File: src/rtl/acc_mult_seq_if.sv
// acc_mult_seq_if: Start/Busy/Done multiply handshake bundle.
// master = CPU MULT path (drives Start/operands), slave = multiplier core.
interface acc_mult_seq_if #(
  parameter int WIDTH = 16
);
  logic               Start;
  logic [WIDTH-1:0]   Multiplicando;
  logic [WIDTH-1:0]   Multiplicador;
  logic               Busy;
  logic               Done;
  logic [2*WIDTH-1:0] Produto;

  modport master (
    output Start, Multiplicando, Multiplicador,
    input  Busy, Done, Produto
  );

  modport slave (
    input  Start, Multiplicando, Multiplicador,
    output Busy, Done, Produto
  );
endinterface

File: src/rtl/acc_mult_seq.sv
// acc_mult_seq: sequential shift-add multiplier with own FSM/counter.
// Ports: Clk, Rst (async, active-high), bus (acc_mult_seq_if.slave):
//   Start/Multiplicando/Multiplicador in; Busy/Done/Produto out.
// Optional macro ACC_SIGNED_EN: two's complement operands and product.
module acc_mult_seq #(
  parameter int WIDTH = 16
) (
  input  logic Clk,
  input  logic Rst,
  acc_mult_seq_if.slave bus
);
  localparam int CNT_W = $clog2(WIDTH) + 1;
  localparam int AW    = 2 * WIDTH + 1;

  typedef enum logic [1:0] {
    S_IDLE,
    S_ADD,
    S_SHIFT,
    S_DONE
  } state_e;

  state_e             state_q;
  logic [AW-1:0]      acc_q;
  logic [WIDTH:0]     m_q;
  logic [CNT_W-1:0]   cnt_q;
  logic               busy_q;
  logic               done_q;
  logic [2*WIDTH-1:0] prod_q;

  logic               last;
  logic [WIDTH:0]     upper_d;
  logic [AW-1:0]      shift_d;
  logic [WIDTH:0]     m_d;

  always_comb begin
    last = (cnt_q == CNT_W'(WIDTH - 1));
`ifdef ACC_SIGNED_EN
    // Multiplier sign bit has negative weight: subtract on last step.
    upper_d = last ? (acc_q[AW-1:WIDTH] - m_q)
                   : (acc_q[AW-1:WIDTH] + m_q);
    shift_d = {acc_q[AW-1], acc_q[AW-1:1]};
    m_d     = {bus.Multiplicando[WIDTH-1], bus.Multiplicando};
`else
    // W+1-bit upper part keeps the carry of the add.
    upper_d = acc_q[AW-1:WIDTH] + m_q;
    shift_d = {1'b0, acc_q[AW-1:1]};
    m_d     = {1'b0, bus.Multiplicando};
`endif
  end

  always_ff @(posedge Clk or posedge Rst) begin
    if (Rst) begin
      state_q <= S_IDLE;
      acc_q   <= '0;
      m_q     <= '0;
      cnt_q   <= '0;
      busy_q  <= 1'b0;
      done_q  <= 1'b0;
      prod_q  <= '0;
    end else begin
      unique case (state_q)
        S_IDLE: begin
          if (bus.Start) begin
            acc_q   <= {{(WIDTH+1){1'b0}}, bus.Multiplicador};
            m_q     <= m_d;
            cnt_q   <= '0;
            busy_q  <= 1'b1;
            state_q <= S_ADD;
          end
        end
        S_ADD: begin
          if (acc_q[0])
            acc_q[AW-1:WIDTH] <= upper_d;
          state_q <= S_SHIFT;
        end
        S_SHIFT: begin
          acc_q <= shift_d;
          cnt_q <= cnt_q + CNT_W'(1);
          if (last) begin
            prod_q  <= shift_d[2*WIDTH-1:0];
            done_q  <= 1'b1;
            busy_q  <= 1'b0;
            state_q <= S_DONE;
          end else begin
            state_q <= S_ADD;
          end
        end
        S_DONE: begin
          done_q  <= 1'b0;
          state_q <= S_IDLE;
        end
        default: state_q <= S_IDLE;
      endcase
    end
  end

  assign bus.Busy    = busy_q;
  assign bus.Done    = done_q;
  assign bus.Produto = prod_q;
endmodule

File: src/flat_wrapper.sv
// flat-port wrapper written by rule: the top's interface ports become plain ports
module acc_mult_seq_flat 
#(
  parameter int WIDTH = 16
)
  (Clk, Rst, bus_Start, bus_Multiplicando, bus_Multiplicador, bus_Busy, bus_Done, bus_Produto);
  acc_mult_seq_if #(.WIDTH(WIDTH)) bus_i ();
  input  logic Clk;
  input  logic Rst;
  input wire logic [$bits(bus_i.Start)-1:0] bus_Start;
  input wire logic [$bits(bus_i.Multiplicando)-1:0] bus_Multiplicando;
  input wire logic [$bits(bus_i.Multiplicador)-1:0] bus_Multiplicador;
  output wire logic [$bits(bus_i.Busy)-1:0] bus_Busy;
  output wire logic [$bits(bus_i.Done)-1:0] bus_Done;
  output wire logic [$bits(bus_i.Produto)-1:0] bus_Produto;
  assign bus_i.Start = bus_Start;
  assign bus_i.Multiplicando = bus_Multiplicando;
  assign bus_i.Multiplicador = bus_Multiplicador;
  assign bus_Busy = bus_i.Busy;
  assign bus_Done = bus_i.Done;
  assign bus_Produto = bus_i.Produto;
  acc_mult_seq #(.WIDTH(WIDTH)) u_core (.Clk(Clk), .Rst(Rst), .bus(bus_i));
endmodule
File: config.mk
export PLATFORM = ihp-sg13g2
export DESIGN_NAME = acc_mult_seq_flat
export DESIGN_NICKNAME = d
export VERILOG_FILES = /design/src/rtl/acc_mult_seq_if.sv /design/src/rtl/acc_mult_seq.sv /design/src/flat_wrapper.sv
export SDC_FILE = /design/constraint.sdc
export NUM_CORES = 1
export LEC_CHECK = 0
export ABC_AREA = 1
export BUFFER_PORTS_ARGS = -buffer_cell sg13g2_buf_2
export CAP_MARGIN = 20
export CORE_UTILIZATION = 41
export CTS_BUF_LIST = sg13g2_buf_4 sg13g2_buf_8
export DETAILED_ROUTE_END_ITERATION = 10
export SYNTH_ARGS = -nofsm -noshare
export SYNTH_HDL_FRONTEND = slang
export SYNTH_SLANG_ARGS = --single-unit
export TNS_END_PERCENT = 1
File: constraint.sdc
create_clock -name Clk -period 2.7 [get_ports Clk]
set_input_delay 0.135 -clock Clk [delete_from_list [all_inputs] [get_ports Clk]]
set_output_delay 0.135 -clock Clk [all_outputs]
set_load 0.02 [all_outputs]
* Yosys cells after proc, flatten, opt, wreduce, memory -nomap -nowiden *
Cells that the tools add are included.

storage, ports and cells
  word-level logic and storage cells = 41
  input bits = 35
  register bits = 90
  output and inout bits = 34

cells by class
  add/sub/neg operators = 2
  reductions and logical operators = 10
  mux-type cells = 14
  equal/unequal tests = 7

operators with widths
  kind                                           count
  one-hot mux 17 bit (3 select lines)            1
  2-to-1 mux 33 bit                              1
  one-hot mux 16 bit (2 select lines)            1
  adder 17 x 16 -> 17 bit                        1
  2-to-1 mux 17 bit                              1
  one-hot mux 5 bit (2 select lines)             1
  one-hot mux 2 bit (4 select lines)             1
  AND reduction 2 bit                            4
  AND reduction 3 bit                            2
  adder 5 x 1 -> 5 bit, second input constant    1
  == test 5 x 4 -> 1 bit, second input constant  1
  2-to-1 mux 5 bit                               1
  == test 2 bit, second input constant           2
  2-to-1 mux 2 bit                               2
  != test 2 x 1 -> 1 bit, second input constant  2
  one-hot mux 1 bit (2 select lines)             2
  nonzero test 2 bit                             2
  2-to-1 mux 1 bit                               3
  nonzero test 3 bit                             1
  == test 2 x 1 -> 1 bit, second input constant  1
  logical NOT 2 bit                              1
  != test 2 bit, second input constant           1

* Longest topological paths before layout *
Gate-level depths: netlist of the first run.

  depth after elaboration = 3
  gate-level depth with buffers = 21
  depth with buffers taken out = 21

* Least setup slack after synthesis of the first run *
OpenSTA, ideal clock, no wires.

  kind = reg2reg
  start point = reg u_core.m_q[0]
  end point = reg u_core.acc_q[31]
  path buffers = 0
  setup time = 121 ps
  required time = 2579 ps
  arrival time = 1590 ps
  stages on the path, launching flop included = 21
  setup slack = 990 ps
  path through = dfrbpq_1 > nand2_2 > o21ai_1 > nand2_2 > nand2_2 > nand2_2 > nand3_1 > nand3_1 > nand2_2 > nand3_1 > nand2_2 > nand3_1 > nand2_2 > nand3_1 > nand2_2 > nand3_1 > nand2_2 > nand2_2 > nand2_1 > nand3_1 > a21oi_2

on the way
  cells in the longest elaborated chain, start to end = 3

ends and longest elaborated chain
  what                                 line                text
  start, declared                      acc_mult_seq.sv:24  logic [WIDTH:0] m_q;
  start signal, assigned               acc_mult_seq.sv:65  m_q <= m_d;
  adder 17 x 16 -> 17 bit              acc_mult_seq.sv:45  upper_d = acc_q[AW-1:WIDTH] + m_q;
  2-to-1 mux 17 bit                    acc_mult_seq.sv:72  if (acc_q[0])
  one-hot mux 17 bit (3 select lines)  acc_mult_seq.sv:61  unique case (state_q)
  end signal, assigned                 acc_mult_seq.sv:64  acc_q <= {{(WIDTH+1){1'b0}}, bus.Multiplicador};
  end signal, assigned by index        acc_mult_seq.sv:73  acc_q[AW-1:WIDTH] <= upper_d;
  end signal, assigned                 acc_mult_seq.sv:77  acc_q <= shift_d;
  end, declared                        acc_mult_seq.sv:23  logic [AW-1:0] acc_q;

Every way passes these cells. The select of a mux whose other input is x is not followed.
A chain may end at the register's enable or synchronous reset.

* Final worst setup path of the first run *
Same ends and word-level chain as after synthesis.

==> impl_table.tex, run 1 <==
\begin{tabular}{lr}
\hline
Metric & Value \\
\hline
\multicolumn{2}{l}{\textbf{Timing}} \\
\quad Number of endpoints with negative hold slack in the final report & 0 \\
\quad Worst hold margin & 43.5 ps \\
\quad Total negative slack for setup checks & 0 ps \\
\quad Peak Freq & 515 MHz \\
\quad Worst relative slew slack & 87.7\% \\
\quad Fin crit share & 72.0\% \\
\quad Final setup violation count & 0 \\
\quad Final Slew Violations & 0 \\
\quad Unrepaired setup endpoints after global routing & false \\
\quad Final worst clock skew & 3.82 ps \\
\quad Slew at the pin closest to its max-slew limit & 308 ps \\
\quad Min cycle time layout & 1940 ps \\
\quad Number of max-fanout violations in the final report & 1 \\
\multicolumn{2}{l}{\textbf{Floorplan}} \\
\quad Standard cell core area & 18,800 um2 \\
\quad Tap cell instance count & 0 \\
\quad Initial Util & 41.8\% \\
\quad Total die area & 30,100 um2 \\
\quad Rows & 36 \\
\quad Die width & 174 um \\
\quad I/O pin count & 69 \\
\quad Chip height & 174 um \\
\multicolumn{2}{l}{\textbf{Worst setup path}} \\
\quad Cell count of the worst reg-to-reg path & 20 \\
\quad Critical path startpoint & u\_core.m\_q[0]\$\_DFFE\_PP0P\_ \\
\quad Worst Setup End Kind & register \\
\quad Cell seen most often among critical-path stages & nand2\_2 \\
\quad WP data arrival & 2160 ps \\
\quad Maximum single-stage delay on the critical path & 210 ps \\
\quad Endpoint of the worst setup timing path & u\_core.acc\_q[31]\$\_DFFE\_PP0P\_ \\
\quad CP startpoint kind & register \\
\quad Required time of the worst setup path & 2920 ps \\
\quad Worst flop-to-flop path endpoint & u\_core.acc\_q[31]\$\_DFFE\_PP0P\_ \\
\quad Class of the most critical setup path & reg2reg \\
\quad Largest fanout on the critical path & 4 \\
\quad Critical path, cell by cell & nand2\_2 -> o21ai\_1 -> nand2\_2 -> nand2\_2 -> nand2\_2 -> nand3\_1 -> nand3\_1 -> nand2\_2 -> nand3\_1 -> nand2\_2 -> nand3\_1 -> nand2\_2 -> nand3\_1 -> nand2\_2 -> nand3\_1 -> nand2\_2 -> nand2\_2 -> nand2\_1 -> nand3\_1 -> a21oi\_2 \\
\quad Setup slack on the worst flop-to-flop path & 760 ps \\
\quad Critical R2R Launch & u\_core.m\_q[0]\$\_DFFE\_PP0P\_ \\
\quad Crit path max-delay cell type & dfrbpq\_1 \\
\multicolumn{2}{l}{\textbf{Final layout}} \\
\quad Post-layout nets & 652 \\
\quad Synthesis-to-layout area growth & 18.1\% \\
\quad Share of final-layout standard cells stronger than drive strength 1 & 16.3\% \\
\quad Number of non-filler instances in the completed layout & 621 \\
\quad Antenna fix cells & 0 \\
\quad Post-Route Utilization & 49.4\% \\
\multicolumn{2}{l}{\textbf{Pwr}} \\
\quad Switching power & 0.00141 W \\
\quad Part of the total power dissipated in sequential elements & 52.3\% \\
\quad Fraction of power spent switching nets & 29.1\% \\
\quad Maximum VDD drop & 0.00761 V \\
\quad Overall power & 0.00485 W \\
\quad Cell Int Power & 0.00343 W \\
\quad Combinational fraction of design power & 31.4\% \\
\quad Leakage power & 647 nW \\
\quad Fraction of power consumed by the clock network & 16.2\% \\
\quad Total power density per cell area & 521 nW/um2 \\
\multicolumn{2}{l}{\textbf{Status}} \\
\quad Status & finished, violations left \\
\quad Violations in the final reports & fanout limit \\
\multicolumn{2}{l}{\textbf{Route}} \\
\quad Final routed DRC violation total & 0 \\
\quad Detailed-routing iteration count for the pre-antenna-repair pass & 4 \\
\quad Wire length after detailed routing & 13,700 um \\
\quad DRC violation total after the first TritonRoute iteration & 152 \\
\quad Routed len/inst & 22.1 um \\
\quad Vias after detailed routing & 3,571 \\
\quad Residual antenna-violating net count after detailed routing & 0 \\
\quad Via/cell ratio & 5.75 \\
\multicolumn{2}{l}{\textbf{Logic synthesis}} \\
\quad Top-count cell post-synth & dfrbpq\_1 \\
\quad Total nets after synthesis & 528 \\
\quad Share of the synthesized area in compound gates (AO/OA/AOI/OAI) & 15.3\% \\
\quad Distinct cell type count of the synthesized netlist & 23 \\
\quad Netlist area before placement & 7870 um2 \\
\quad Total of warnings raised by yosys & 1 \\
\quad Dominant cells by area after synthesis & dfrbpq\_1 (56\%), nand2\_1 (7.7\%), a21oi\_1 (6.5\%) \\
\quad Area share of xor/xnor cells in the synthesized design & 0.922\% \\
\quad Top flip-flop cell by instance count after synthesis & dfrbpq\_1 \\
\quad Number of instances in the synthesized netlist & 493 \\
\quad Seq/Total Area, Yosys & 56.0\% \\
\quad Leading area contributor after synthesis & dfrbpq\_1 \\
\quad List of most frequent post-synthesis cells & dfrbpq\_1 (90), nand2\_1 (84), inv\_1 (58), a21oi\_1 (56), o21ai\_1 (51) \\
\quad Share of cell area taken by muxes after synthesis & 3.48\% \\
\quad Per-instance average area after synthesis & 16.0 um2 \\
\quad Number of storage elements in the synthesis netlist & 90 \\
\quad Dominant combinational cell family by area after synthesis & simple AND/OR/NAND/NOR gates \\
\quad Simple-gate share of the synthesized area & 18.0\% \\
\quad Synth top area share & 56.0\% \\
\multicolumn{2}{l}{\textbf{Global route}} \\
\quad Antenna violations before repair & 0 \\
\quad Largest net degree at the start of global routing & 17 \\
\quad Vias in the first global route & 3,783 \\
\quad Global-route wire length before repair & 22,800 um \\
\quad Total overflow reported by the global router & 0 \\
\quad Overall routing resource usage & 6.45\% \\
\multicolumn{2}{l}{\textbf{Placement}} \\
\quad Routability congestion estimate & 0.477 \\
\quad Number of placed instances with taps included & 582 \\
\quad Port bufs & 68 \\
\quad Placed wire-length estimate after detailed placement & 10,400 um \\
\multicolumn{2}{l}{\textbf{Clock tree}} \\
\quad Resized Gates After CTS & 0 \\
\quad Max H-tree Level & 4 \\
\quad Clock root buffer & buf\_4 \\
\quad Max Root-Sink Buffers & 2 \\
\quad Number of CTS-inserted buffers & 17 \\
\quad Clock tree from TritonCTS & built \\
\quad Worst-path clk slew & 30 ps \\
\quad Buffer count from post-CTS setup fixing & 0 \\
\quad Number of clock sinks & 90 \\
\quad Latest clock arrival within the worst-skew pair & 340 ps \\
\multicolumn{2}{l}{\textbf{Run}} \\
\quad Max Cap Violations & 0 \\
\multicolumn{2}{l}{\textbf{Min path}} \\
\quad Launch point of the worst hold path & bus\_Multiplicador[9] \\
\quad Path class of the lowest-slack min-delay path & in2reg \\
\hline
\end{tabular}
-- cell type report --
| cell class | count | area, um2 |
|---|---|---|
| multi-input combinational | 324 | 2960 |
| fill | 1091 | 9510 |
| sequential | 90 | 4410 |
| inverter | 58 | 316 |
| clock inverter | 6 | 32.7 |
| timing repair buffer | 126 | 1180 |
| clock buffer | 17 | 392 |
-- per-layer routing --
layer	track usage, %	part of all wire [%]	vias to the layer above	wire (um)
Metal1	-	-	1938	-
Metal2	16.5	54	1563	7460
Metal3	9.88	43	70	5900
Metal4	0.239	2.7	0	368
Metal5	0	0	-	0
-- through the flow --
step                area, um2  worst slack, ps
floorplan                7870              802
global placement         8610              860
detailed placement       8610              769
CTS                      9300              758
global route             9300              569
finish                   9300              756
-- kinds of logic after synthesis --
group	Yosys count
buf+inv	79
flops	90
xor+xnor	5
compound gates	127
mux	15
simple gates	177
-- sequential cells by signal, summed over array words and instances (netlist names) --
| name | cells |
|---|---|
| u_core.cnt_q | 5 |
| u_core.m_q | 16 |
| u_core.bus.Produto | 32 |
| u_core.bus.Busy | 1 |
| u_core.state_q | 2 |
| u_core.bus.Done | 1 |
| u_core.acc_q | 33 |
-- layout by cell type (no fill, tap or decap) --
cell type      Yosys  routed
nand2b_1           2       2
buf_4              2       1
dlygate4sd3_1      0      16
mux2_1            14      14
buf_1             18      41
xor2_1             4       4
dfrbpq_1          90      90
nor2_1            47      47
a22oi_1           14      14
o21ai_1           51      51
a21oi_1           56      56
buf_8              1      16
a21oi_2            1       1
nand2_2           12      12
nand3_1           18      18
a21o_1             5       5
or2_1              1       1
buf_2              0      69
inv_1             58      64
or2_2              1       1
xnor2_1            1       1
nor2b_1            5       5
nand2_1           84      84
nand3b_1           7       7
mux2_2             1       1
-- critical path, delay by kind of cell, from the launching register on --
family	cells	cell delay, ps
flops	1	210
compound gates	2	270
simple gates	18	1360
-- repair_timing --
action | CTS | global route
endpoints found under the setup margin | 0 | 0
endpoints found under the hold margin | 16 | 0
hold buffers | 16 | 0
-- how the worst min path moves through the flow --
stage                                        to  slack (ps)  depth (start not counted)
global placement    u_core.cnt_q[3]$_DFFE_PP0P_         280                          2
detailed placement  u_core.cnt_q[3]$_DFFE_PP0P_         280                          2
floorplan            u_core.m_q[10]$_DFFE_PP0P_         230                          2
CTS                 u_core.acc_q[5]$_DFFE_PP0P_          30                          5
finish              u_core.acc_q[9]$_DFFE_PP0P_          40                          5
global route        u_core.acc_q[5]$_DFFE_PP0P_          30                          5
-- power by group through the flow --
stage	Combinational, W	Sequential [W]	Clock, W
CTS	0.00152	0.00254	0.000806
global placement	0.00148	0.00255	0
floorplan	0.00122	0.00252	0
detailed placement	0.00150	0.00256	0
global route	0.00175	0.00257	0.000857
finish	0.00152	0.00254	0.000787
No activity file was read; power rests on OpenSTA's default activity.
==> run 2: changes to the inputs <==
==> constraint.sdc (replaced) <==
create_clock -name Clk -period 1.8 [get_ports Clk]
set_input_delay 0.09 -clock Clk [delete_from_list [all_inputs] [get_ports Clk]]
set_output_delay 0.09 -clock Clk [all_outputs]
set_load 0.02 [all_outputs]
==> run 2 against run 1 <==
The flow finishes with violations (fanout limit, setup timing). Non-clock buffer count up 58. Critical path depth unchanged. Cell count up 9.3%. Core utilization up 3.1 points. Routed wire length up 5.6%. Global-route usage up 0.22 points. Worst hold slack worse by 17 ps. Combinational power up 73%. Largest cell class unchanged.
==> impl_table.tex, run 2 (synthesis gave the netlist of run 1 again) <==
\begin{tabular}{lr}
\hline
Metric & Value \\
\hline
\multicolumn{2}{l}{\textbf{Status}} \\
\quad Status & finished, violations left \\
\quad Violations in the final reports & fanout limit, setup timing \\
\multicolumn{2}{l}{\textbf{Clock tree}} \\
\quad Latest clock arrival within the worst-skew pair & 340 ps (about the same) \\
\quad Max Root-Sink Buffers & 2 (unchanged) \\
\quad Max H-tree Level & 4 (unchanged) \\
\quad Clock root buffer & buf\_4 \\
\quad Clock tree from TritonCTS & built \\
\quad Number of clock sinks & 90 (unchanged) \\
\quad Number of CTS-inserted buffers & 17 (unchanged) \\
\quad Worst-path clk slew & 40 ps (about the same) \\
\multicolumn{2}{l}{\textbf{Worst setup path}} \\
\quad Class of the most critical setup path & reg2reg \\
\quad Maximum single-stage delay on the critical path & 210 ps (about the same) \\
\quad Kind of cell adding the most delay to the critical path & simple AND/OR/NAND/NOR gates \\
\quad WP data arrival & 2070 ps (-90 ps) \\
\quad Cell seen most often among critical-path stages & buf\_1 \\
\quad Critical path, cell by cell & xor2\_1 -> nand2\_2 -> nand2\_2 -> nand2\_2 -> nand3\_1 -> nand3\_1 -> nand2\_2 -> nand3\_1 -> nand2\_2 -> nand3\_1 -> buf\_1 -> buf\_1 -> buf\_1 -> buf\_2 -> buf\_2 -> buf\_1 -> buf\_1 -> buf\_1 -> nand3b\_1 -> a22oi\_1 \\
\quad Crit path max-delay cell type & dfrbpq\_1 \\
\quad Buffering stage count on the worst path with inverters included & 8 (+8) \\
\quad Required time of the worst setup path & 2020 ps (-900 ps) \\
\quad Largest fanout on the critical path & 4 (unchanged) \\
\quad Worst Setup End Kind & register \\
\quad CP startpoint kind & register \\
\multicolumn{2}{l}{\textbf{Route}} \\
\quad Final routed DRC violation total & 0 (unchanged) \\
\quad Vias after detailed routing & 3,833 (+7.3\%) \\
\quad Residual antenna-violating net count after detailed routing & 0 (unchanged) \\
\quad Detailed-routing iteration count for the pre-antenna-repair pass & 4 (unchanged) \\
\quad Routed len/inst & 21.3 um (-3.4\%) \\
\quad Via/cell ratio & 5.65 (-1.8\%) \\
\quad Wire length after detailed routing & 14,500 um (+5.6\%) \\
\quad DRC violation total after the first TritonRoute iteration & 204 (+34\%) \\
\multicolumn{2}{l}{\textbf{Placement}} \\
\quad Placed wire-length estimate after detailed placement & 10,600 um (+1.6\%) \\
\quad Routability congestion estimate & 0.470 (-1.5\%) \\
\quad Port bufs & 68 (unchanged) \\
\multicolumn{2}{l}{\textbf{Final layout}} \\
\quad Most common cell after layout, fill and taps aside & dfrbpq\_1 \\
\quad Largest Register & u\_core.acc\_q \\
\quad Share of final-layout standard cells stronger than drive strength 1 & 16.3\% (+0.083 points) \\
\quad Synthesis-to-layout area growth & 25.6\% \\
\quad Post-layout nets & 710 (+8.9\%) \\
\quad Antenna fix cells & 0 (unchanged) \\
\quad Post-Route Utilization & 52.6\% (+3.1 points) \\
\quad Highest-count cells in the layout ignoring fill and taps & dfrbpq\_1 (86), nand2\_1 (83), buf\_1 (80) \\
\quad Number of flip-flops under the largest register name & 33 (unchanged) \\
\quad FILL cells & 1,061 (-2.7\%) \\
\multicolumn{2}{l}{\textbf{Global route}} \\
\quad Total overflow reported by the global router & 0 (unchanged) \\
\quad Global-route wire length before repair & 23,500 um (+3.1\%) \\
\quad Antenna violations before repair & 0 (unchanged) \\
\quad Largest net degree at the start of global routing & 17 (unchanged) \\
\quad Overall routing resource usage & 6.67\% (+0.22 points) \\
\quad Vias in the first global route & 3,897 (+3.0\%) \\
\multicolumn{2}{l}{\textbf{Pwr}} \\
\quad Leakage power & 620 nW (-4.1\%) \\
\quad Total power density per cell area & 771 nW/um2 (+48\%) \\
\quad Maximum VDD drop & 0.0111 V (+45\%) \\
\multicolumn{2}{l}{\textbf{Timing}} \\
\quad Number of endpoints with negative hold slack in the final report & 0 (unchanged) \\
\quad Unrepaired setup endpoints after global routing & true \\
\quad Min cycle time layout & 1860 ps (-84.9 ps) \\
\quad Final setup violation count & 5 (+5) \\
\quad Fin crit share & 103\% (+31 points) \\
\quad Worst relative slew slack & 82.1\% (-5.7 points) \\
\quad Final worst clock skew & 3.98 ps (+0.160 ps) \\
\quad Final Slew Violations & 0 (unchanged) \\
\quad Number of max-fanout violations in the final report & 1 (unchanged) \\
\quad Post-route setup slack & -58.7 ps (-815 ps) \\
\quad Slew at the pin closest to its max-slew limit & 450 ps (+142 ps) \\
\quad Total negative slack for setup checks & -213 ps (-213 ps) \\
\quad Peak Freq & 538 MHz (+4.6\%) \\
\multicolumn{2}{l}{\textbf{Run}} \\
\quad Max Cap Violations & 0 (unchanged) \\
\multicolumn{2}{l}{\textbf{Floorplan}} \\
\quad Initial Util & 41.8\% (unchanged) \\
\quad Total die area & 30,100 um2 (unchanged) \\
\quad Chip height & 174 um (unchanged) \\
\quad Die width & 174 um (unchanged) \\
\quad Rows & 36 (unchanged) \\
\quad I/O pin count & 69 (unchanged) \\
\quad Tap cell instance count & 0 (unchanged) \\
\quad Standard cell core area & 18,800 um2 (unchanged) \\
\multicolumn{2}{l}{\textbf{Min path}} \\
\quad Path class of the lowest-slack min-delay path & in2reg \\
\hline
\end{tabular}
==> run 2: changes by cell type in the layout (fill, tap and decap cells not counted), sizes merged <==
cell / before / now
buf: 127 / 169
dlygate4sd3: 16 / 32
==> run 2: final cells by class <==
class / count / area (um2) / area share (%)
repair buffers: 184 / 1760 / 17.8
clock inverters: 6 / 32.7 / 0.330
inverters: 58 / 318 / 3.21
flip-flops and latches: 90 / 4420 / 44.7
multi-input cells: 324 / 2970 / 30.1
clock buffers: 17 / 392 / 3.96
==> run 2: final timing paths <==
kind / startpoint / endpoint / slack (ps) / depth (start not counted)
max reg2reg: u_core.acc_q[18]$_DFFE_PP0P_ / u_core.acc_q[25]$_DFFE_PP0P_ / -60 / 20
min: bus_Multiplicador[9] / u_core.acc_q[9]$_DFFE_PP0P_ / 30 / 5
min reg2reg: u_core.cnt_q[3]$_DFFE_PP0P_ / u_core.cnt_q[3]$_DFFE_PP0P_ / 300 / 2
max in group asynchronous: Rst / u_core.bus.Produto[4]$_DFFE_PP0P_ / 850 / 5
max: u_core.acc_q[18]$_DFFE_PP0P_ / u_core.acc_q[25]$_DFFE_PP0P_ / -60 / 20
min in group asynchronous: Rst / u_core.bus.Produto[14]$_DFFE_PP0P_ / 390 / 3
==> run 2: per-stage QoR <==
step                cell area, um2  setup slack [ps]  total power (W)  hold WS (ps)  std cells
finish                        9890             -58.7          0.00762          26.1        679
global route                  9890              -247          0.00814          17.1        679
CTS                           9740             0.827          0.00749          3.83        662
detailed placement            8700             -36.1          0.00614           265        594
global placement              8700              47.4          0.00609           261        594
floorplan                     7870              89.5          0.00560           189        493
==> run 2: worst min-delay path: stages <==
cell,delay [ps]
buf_2,60
nand2_1,40
o21ai_1,50
nand2_1,40
o21ai_1,60
==> run 2: per-layer routing <==
| layer | global-route usage, % | wire (um) | vias to the layer above |
|---|---|---|---|
| Metal4 | 0.119 | 480 | 2 |
| Metal3 | 10.3 | 5990 | 76 |
| Metal2 | 17.1 | 8020 | 1694 |
| Metal5 | 0 | 3 | - |
| Metal1 | - | - | 2061 |
==> run 2: repair_timing <==
| action | 4_1_cts | 5_1_grt |
|---|---|---|
| hold endpoints to repair | 31 | 3 |
| setup endpoints to repair | 2 | 6 |
| gates resized for setup | 3 | 5 |
| hold buffers | 31 | 1 |
| pin swaps | 2 | 8 |
| setup buffers | 14 | 18 |
==> run 2: power by group <==
group | internal, W | total (W) | switching (W)
registers | 0.00357 | 0.00381 | 0.000244
logic | 0.00112 | 0.00263 | 0.00152
clock network | 0.000681 | 0.00118 | 0.000494
total | 0.00537 | 0.00762 | 0.00225
